--- src/rtl/mbssoc_interval_timer_pkg.sv ---
// mbssoc_interval_timer_pkg: register map, bit positions and state type for the interval timer
package mbssoc_interval_timer_pkg;
  localparam int REG_WIN_BYTES = 32;
  localparam logic [4:0] OFF_CTRL     = 5'h00;
  localparam logic [4:0] OFF_LOAD     = 5'h04;
  localparam logic [4:0] OFF_COUNT    = 5'h08;
  localparam logic [4:0] OFF_STATUS   = 5'h0C;
  localparam logic [4:0] OFF_PRESCALE = 5'h10;
  localparam logic [2:0] IDX_CTRL     = OFF_CTRL[4:2];
  localparam logic [2:0] IDX_LOAD     = OFF_LOAD[4:2];
  localparam logic [2:0] IDX_COUNT    = OFF_COUNT[4:2];
  localparam logic [2:0] IDX_STATUS   = OFF_STATUS[4:2];
  localparam logic [2:0] IDX_PRESCALE = OFF_PRESCALE[4:2];
  localparam int CTRL_EN   = 0;
  localparam int CTRL_AUTO = 1;
  localparam int CTRL_IEN  = 2;
  localparam int STAT_PEND = 0;
  localparam int STAT_OVF  = 1;
  typedef enum logic {IDLE = 1'b0, RUN = 1'b1} tmr_state_e;
endpackage

--- src/rtl/mbssoc_timer_prescaler.sv ---
// mbssoc_timer_prescaler: counts 0..presc while enabled and flags the wrap cycle as tick
module mbssoc_timer_prescaler #(
  parameter int W = 32
) (
  input  logic         clk,
  input  logic         rst_n,
  input  logic         en,
  input  logic         clr,
  input  logic [W-1:0] presc,
  output logic         tick
);
  logic [W-1:0] cnt;
  assign tick = en & (cnt == presc);
  always_ff @(posedge clk)
    cnt <= (rst_n | clr) ? '0 : en ? (tick ? '0 : cnt + W'(1)) : cnt;
endmodule

--- src/rtl/mbssoc_interval_timer.sv ---
// mbssoc_interval_timer: memory-mapped periodic/one-shot timer with level interrupt
module mbssoc_interval_timer
  import mbssoc_interval_timer_pkg::*;
#(
  parameter int DATA_WIDTH = 32,
  parameter int ADDR_WIDTH = 32,
  parameter logic [ADDR_WIDTH-1:0] BASE_ADDR = 32'h0000_F000
) (
  input  logic                  clk,
  input  logic                  rst_n,
  input  logic [ADDR_WIDTH-1:0] addr,
  input  logic                  re,
  input  logic                  we,
  input  logic [DATA_WIDTH-1:0] data_in,
  output logic [DATA_WIDTH-1:0] data_out,
  output logic                  data_oe,
  output logic                  int_req
);
  tmr_state_e state_q, state_d;
  logic sel, rd, wr, ctrl_wr, load_wr, status_wr, presc_wr;
  logic running, start, stop, tick, expire, pend_clr;
  logic auto_q, ien_q, pend_q, ovf_q, pend_d, ovf_d;
  logic [DATA_WIDTH-1:0] load_q, count_q, presc_q, count_d, rdata, ctrl_word, status_word;
  logic [2:0] idx;
  logic unused_addr_bits;
  assign unused_addr_bits = ^addr[1:0];
  assign sel       = addr[ADDR_WIDTH-1:5] == BASE_ADDR[ADDR_WIDTH-1:5];
  assign idx       = addr[4:2];
  assign wr        = sel & we;
  assign rd        = sel & re & ~we;
  assign ctrl_wr   = wr & (idx == IDX_CTRL);
  assign load_wr   = wr & (idx == IDX_LOAD);
  assign status_wr = wr & (idx == IDX_STATUS);
  assign presc_wr  = wr & (idx == IDX_PRESCALE);
  assign start     = ctrl_wr & data_in[CTRL_EN] & ~running;
  assign stop      = ctrl_wr & ~data_in[CTRL_EN];
  assign expire    = tick & (count_q == '0);
  assign pend_clr  = status_wr & data_in[STAT_PEND];
  mbssoc_timer_prescaler #(.W(DATA_WIDTH)) u_presc (
    .clk  (clk),
    .rst_n(rst_n),
    .en   (running),
    .clr  (start | stop),
    .presc(presc_q),
    .tick (tick)
  );
  always_ff @(posedge clk)
    state_q <= rst_n ? IDLE : state_d;
  always_comb
    state_d = ctrl_wr ? (data_in[CTRL_EN] ? RUN : IDLE) : (expire & ~auto_q) ? IDLE : state_q;
  always_comb
    running = (state_q == RUN);
  always_comb begin
    count_d = start ? load_q : ~tick ? count_q : (count_q != '0) ? count_q - DATA_WIDTH'(1) :
              auto_q ? load_q : count_q;
    pend_d  = expire | (pend_q & ~pend_clr);
    ovf_d   = (expire & pend_q & ~pend_clr) | (ovf_q & ~(status_wr & data_in[STAT_OVF]));
    ctrl_word = '0;
    ctrl_word[CTRL_EN]   = running;
    ctrl_word[CTRL_AUTO] = auto_q;
    ctrl_word[CTRL_IEN]  = ien_q;
    status_word = '0;
    status_word[STAT_PEND] = pend_q;
    status_word[STAT_OVF]  = ovf_q;
    rdata = (idx == IDX_CTRL)     ? ctrl_word :
            (idx == IDX_LOAD)     ? load_q :
            (idx == IDX_COUNT)    ? count_q :
            (idx == IDX_STATUS)   ? status_word :
            (idx == IDX_PRESCALE) ? presc_q : '0;
  end
  always_ff @(posedge clk) begin
    if (rst_n) begin
      auto_q   <= 1'b0;
      ien_q    <= 1'b0;
      load_q   <= '0;
      presc_q  <= '0;
      count_q  <= '0;
      pend_q   <= 1'b0;
      ovf_q    <= 1'b0;
      int_req  <= 1'b0;
      data_out <= '0;
      data_oe  <= 1'b0;
    end else begin
      if (ctrl_wr) begin
        auto_q <= data_in[CTRL_AUTO];
        ien_q  <= data_in[CTRL_IEN];
      end
      if (load_wr) load_q <= data_in;
      if (presc_wr) presc_q <= data_in;
      count_q <= count_d;
      pend_q  <= pend_d;
      ovf_q   <= ovf_d;
      int_req <= pend_q & ien_q;
      data_oe <= rd;
      if (rd) data_out <= rdata;
    end
  end
endmodule

--- config.mk ---
export PLATFORM = asap7
export DESIGN_NAME = mbssoc_interval_timer
export DESIGN_NICKNAME = d
export VERILOG_FILES = /design/src/rtl/mbssoc_interval_timer_pkg.sv /design/src/rtl/mbssoc_timer_prescaler.sv /design/src/rtl/mbssoc_interval_timer.sv
export SDC_FILE = /design/constraint.sdc
export NUM_CORES = 1
export LEC_CHECK = 0
export BUFFER_PORTS_ARGS = -buffer_cell BUFx4_ASAP7_75t_R
export CORE_ASPECT_RATIO = 0.6
export CORE_MARGIN = 1
export CORE_UTILIZATION = 57
export CORNER = BC
export DETAILED_ROUTE_END_ITERATION = 8
export PLACE_DENSITY = 0.9
export SYNTH_ARGS = -nofsm -noshare
export SYNTH_HDL_FRONTEND = slang
export SYNTH_SLANG_ARGS = --single-unit
--- constraint.sdc ---
# times in ps, capacitances in fF
create_clock -name clk -period 677 [get_ports clk]
set_clock_uncertainty 20 [all_clocks]
set_input_delay 135.4 -clock clk [delete_from_list [all_inputs] [get_ports clk]]
set_output_delay 135.4 -clock clk [all_outputs]
set_load 10 [all_outputs]
==> results.md <==
- Setup repair after global routing left no endpoint under its margin.
- The setup check on the worst reg-to-reg path leaves a slack of 286 ps.
- The total setup violations reported at the end of the flow is 0.
- In this run the worst hold path is classified as reg -> reg.
- In this run the horizontal extent of the chip is roughly 22 um.
- During I/O placement, the number of pins put on the boundary was 102.
- The kind of end point of the critical path is a flip-flop.
- Buffers added to address setup during post-CTS repair amount to 0.
- The floorplan step set the die height to 13.73 um.
- The startpoint identified for the worst hold timing path is pend_q.
- After detailed placement, the design holds a cell count of 1097.
- When the netlist entered floorplanning its net count stood at roughly 1100.
- The wire length of the first global-routing pass is 4557 um.
- The number of CTS-inserted buffers is 17.
- The hold-fix buffer count after cts is 0.
- The number of standard cells in the final layout excluding fillers is 1129.
- The number of synthesized register bits is 167.
- The H-tree generated during clock tree synthesis spans 4 levels.
- The total standard cell area after synthesis is 130.7 um2.
- The largest net degree at the start of global routing is 74.
- The cell depth of the worst min-delay path is 2.
- Dividing the final minimum period by the clock period gives 66.65%.
- Synthesis produced 986 cells.
- The launching element type of the critical path is a primary input.
- The per-cell routed wire length is 2.632 um.
- The worst relative slew slack is 21.75%.
- For this run, the number of Yosys warnings is 1.
- Dividing the synthesized area by the synthesized cell count gives 0.1326 um2.
- The number of antenna diodes in the final layout is 0.
- The total number of vias is 9874.
- The maximum root-to-sink buffer count is 2.
- The upper clock frequency limit is 2216 MHz.
- The post-route minimum period is 451.3 ps.
- The core area is 226.3 um2.
- The average via count per standard cell is 8.746.
- The violation count after the first detailed-route iteration is 329.
- For the worst setup path, the data arrival time is 481 ps.
- The biggest fanout along the worst timing path is 64.
- Port buffering added slightly below 100 buffers.
- In this run, post-CTS repair resized a total of 0 instances.
- The clock tree from TritonCTS is done.
- The clock latency at the later pin of the worst-skew pair is 67 ps.
- The clock transition at the register clock pins on the worst setup and hold paths after CTS is 13 ps.
- The number of max-slew violations in the final report came to 0.
- The run finished with clean final reports.
- The initialized floorplan defines 43 standard-cell rows.
- The post-route netlist has 34.61% of its cells at a drive strength greater than 1.
- The number of cell instances on the worst register-to-register path is 7.
- The area of all placed cells without fillers is 143.1 um2.
- After detailed placement, the total cell area comes to 137.9 um2.
- In this run, distinct cell masters in the synthesized netlist total 38.
- The number of antenna-violating nets in the routed design is 0.
- The worst path required time is roughly 710 ps.
- For this design the static power due to leakage is ~96 nW.
- From synthesis to final layout, the design area changed by 9.492%.
- The worst-case IR drop observed on VDD is 3.027 mV.
- The clock drives 167 sinks.
- The setup TNS is 0 ps.
- The post-detailed-routing wire length is 2972 um.
- The hold violation total from the final report was 0.
- The power per standard cell area is 5239 nW/um2.
- The M3 routed wirelength is 1243 um.
- The pin slew with the least headroom to its limit is 250.4 ps.
- The total overflow left after global routing is 0.
- The wire-length estimate of the detail-placed layout is 2089 um.
- The max-cap violation count is 0.
- In this run the clock root is driven by a BUFx4.
- The final worst hold slack is 27.82 ps.
- The total power is 0.7499 mW.
- The path with the worst hold slack has its endpoint at int_req.
- The detailed-routed wire length on M4 is 549 um.
- The beginning of the worst register-to-register path is count_q[0].
- The via count of the first global-routing pass is ~8600.
- The overall routing resource usage is roughly 12%.
- After detailed routing, the wire length on M2 is 1115 um.
- For this run, design rule violations remaining after detail routing come to 0.
- The total die area is 295.9 um2.
- The first detailed-routing pass ran for 5 iterations.
- The worst register-to-register path ends at count_q[15].
- Routability-driven placement finished with a final weighted congestion of 0.6255.
- The part of the Yosys area used for sequential elements is a little under two fifths.
- For this configuration, the core starts out at a cell density of 57.76%.
- The setup path with the least slack is of type in -> reg.
- The number of nets in the layout is 1098.
layer usage:
layer	part of all wire (%)	vias to the layer above	global-route usage, %
M7	0	-	0
M6	0	0	0
M5	2.2	0	2.211
M4	18	96	6.430
M3	42	896	20.10
M2	38	5243	31.34
M1	-	3639	-
logic make-up (layout without fill, tap and decap cells):
logic type / Yosys count / after routing / synth area share [%]
AO/OA/AOI/OAI: 295 / 295 / 27.97
XOR/XNOR: 32 / 32 / 3.926
flip-flops: 167 / 167 / 37.25
buffers and inverters: 159 / 216 / 7.250
AND/OR/NAND/NOR: 333 / 333 / 23.60
worst max-delay path, stage by stage:
cell and delay, ps:
BUFx4 36, INVx1 41, OR3x1 29, BUFx3 40
OR2x2 88, NAND2x1 29, OA211x2 24
metrics by stage:
stage / utilization [%] / setup WS [ps]
after global routing: 63.24 / 227.4
after CTS: 63.24 / 249.4
after global placement: 60.91 / 183.1
after detailed placement: 60.91 / 182.6
after floorplan: - / 295.1
final: 63.24 / 225.7
Yosys cell counts:
cell / instances / share of area, %
DFFHQNx1: 167 / 37
NAND2x1: 132 / 8.8
OA211x2: 104 / 9.3
INVx1: 81 / 2.7
BUFx2: 69 / 3.8
AND3x1: 47 / 3.1
OAI22x1: 36 / 4.0
AO21x1: 33 / 2.2
NOR2x1: 32 / 2.1
OA22x2: 32 / 3.6
OR3x1: 31 / 2.1
AND2x2: 24 / 1.6
AND4x1: 24 / 1.9
AO32x1: 23 / 2.1
XNOR2x2: 23 / 2.8
AOI21x1: 18 / 1.6
OR2x2: 15 / 1.0
OR4x1: 12 / 0.94
OAI21x1: 11 / 0.98
AOI22x1: 10 / 1.1
XOR2x2: 9 / 1.1
OA21x2: 8 / 0.62
BUFx3: 7 / 0.47
AO221x1: 6 / 0.67
AOI211x1: 6 / 0.80
OR5x1: 6 / 0.54
NOR3x1: 3 / 0.37
AND5x1: 2 / 0.18
AND5x2: 2 / 0.45
AO22x1: 2 / 0.20
AOI221x1: 2 / 0.31
BUFx6f: 2 / 0.22
OA33x2: 2 / 0.22
AO31x2: 1 / 0.18
NAND2x2: 1 / 0.11
NAND3x1: 1 / 0.12
NAND3x2: 1 / 0.22
OA222x2: 1 / 0.13
flip-flops by register name (all words and copies together), names as in the netlist:
signal and count:
running 1, ovf_q 1, pend_q 1, count_q 32, load_q 32, data_oe 1
int_req 1, presc_q 32, auto_q 1, data_out 32, ien_q 1, u_presc.cnt 32
report_power, final:
group          leakage, nW   switching, mW  internal, mW
Clock                 4.81           0.152         0.193
Sequential            27.6  0.000000000615         0.372
Combinational         63.6          0.0194        0.0139
cell usage in the layout, fill, tap and decap left out, types with 3 or more instances in the layout:
cell      count
AOI211x1      6
INVx5         4
AND2x2       24
AO21x1       33
XNOR2x2      23
BUFx10       16
AND3x1       47
XOR2x2        9
BUFx4       100
OAI22x1      36
BUFx4f        4
OR4x1        11
OR3x1        30
OA211x2     104
AO221x1       6
DFFHQNx1    167
NOR2x1       32
INVx1        80
AND4x1       24
OAI21x1      11
BUFx3         3
AOI21x1      18
NAND2x1     132
AOI22x1      10
BUFx12        3
OR2x2        15
OA22x2       32
OA21x2        8
NOR3x1        3
OR5x1         6
AO32x1       23
area by class of cell:
cell class                 instances  area (um2)
clock buffer                      25       4.607
clock inverter                     7      0.6707
fill                            1100       83.19
inverter                          81       3.558
multi-input combinational        660       72.58
sequential                       167       48.70
tap                               86       2.508
timing repair buffer             103       10.51
how the worst max path moves through the flow:
stage | from | endpoint | slack [ps] | cells past startpoint
3_5_place_dp | addr[2] | load_q[15] | 183 | 6
3_3_place_gp | addr[2] | load_q[17] | 183 | 6
5_1_grt | addr[2] | load_q[27] | 227 | 7
2_1_floorplan | addr[19] | presc_q[6] | 295 | 8
6_report | addr[2] | load_q[23] | 226 | 7
4_1_cts | addr[2] | load_q[18] | 249 | 7
(Power assumes the default switching activity.)
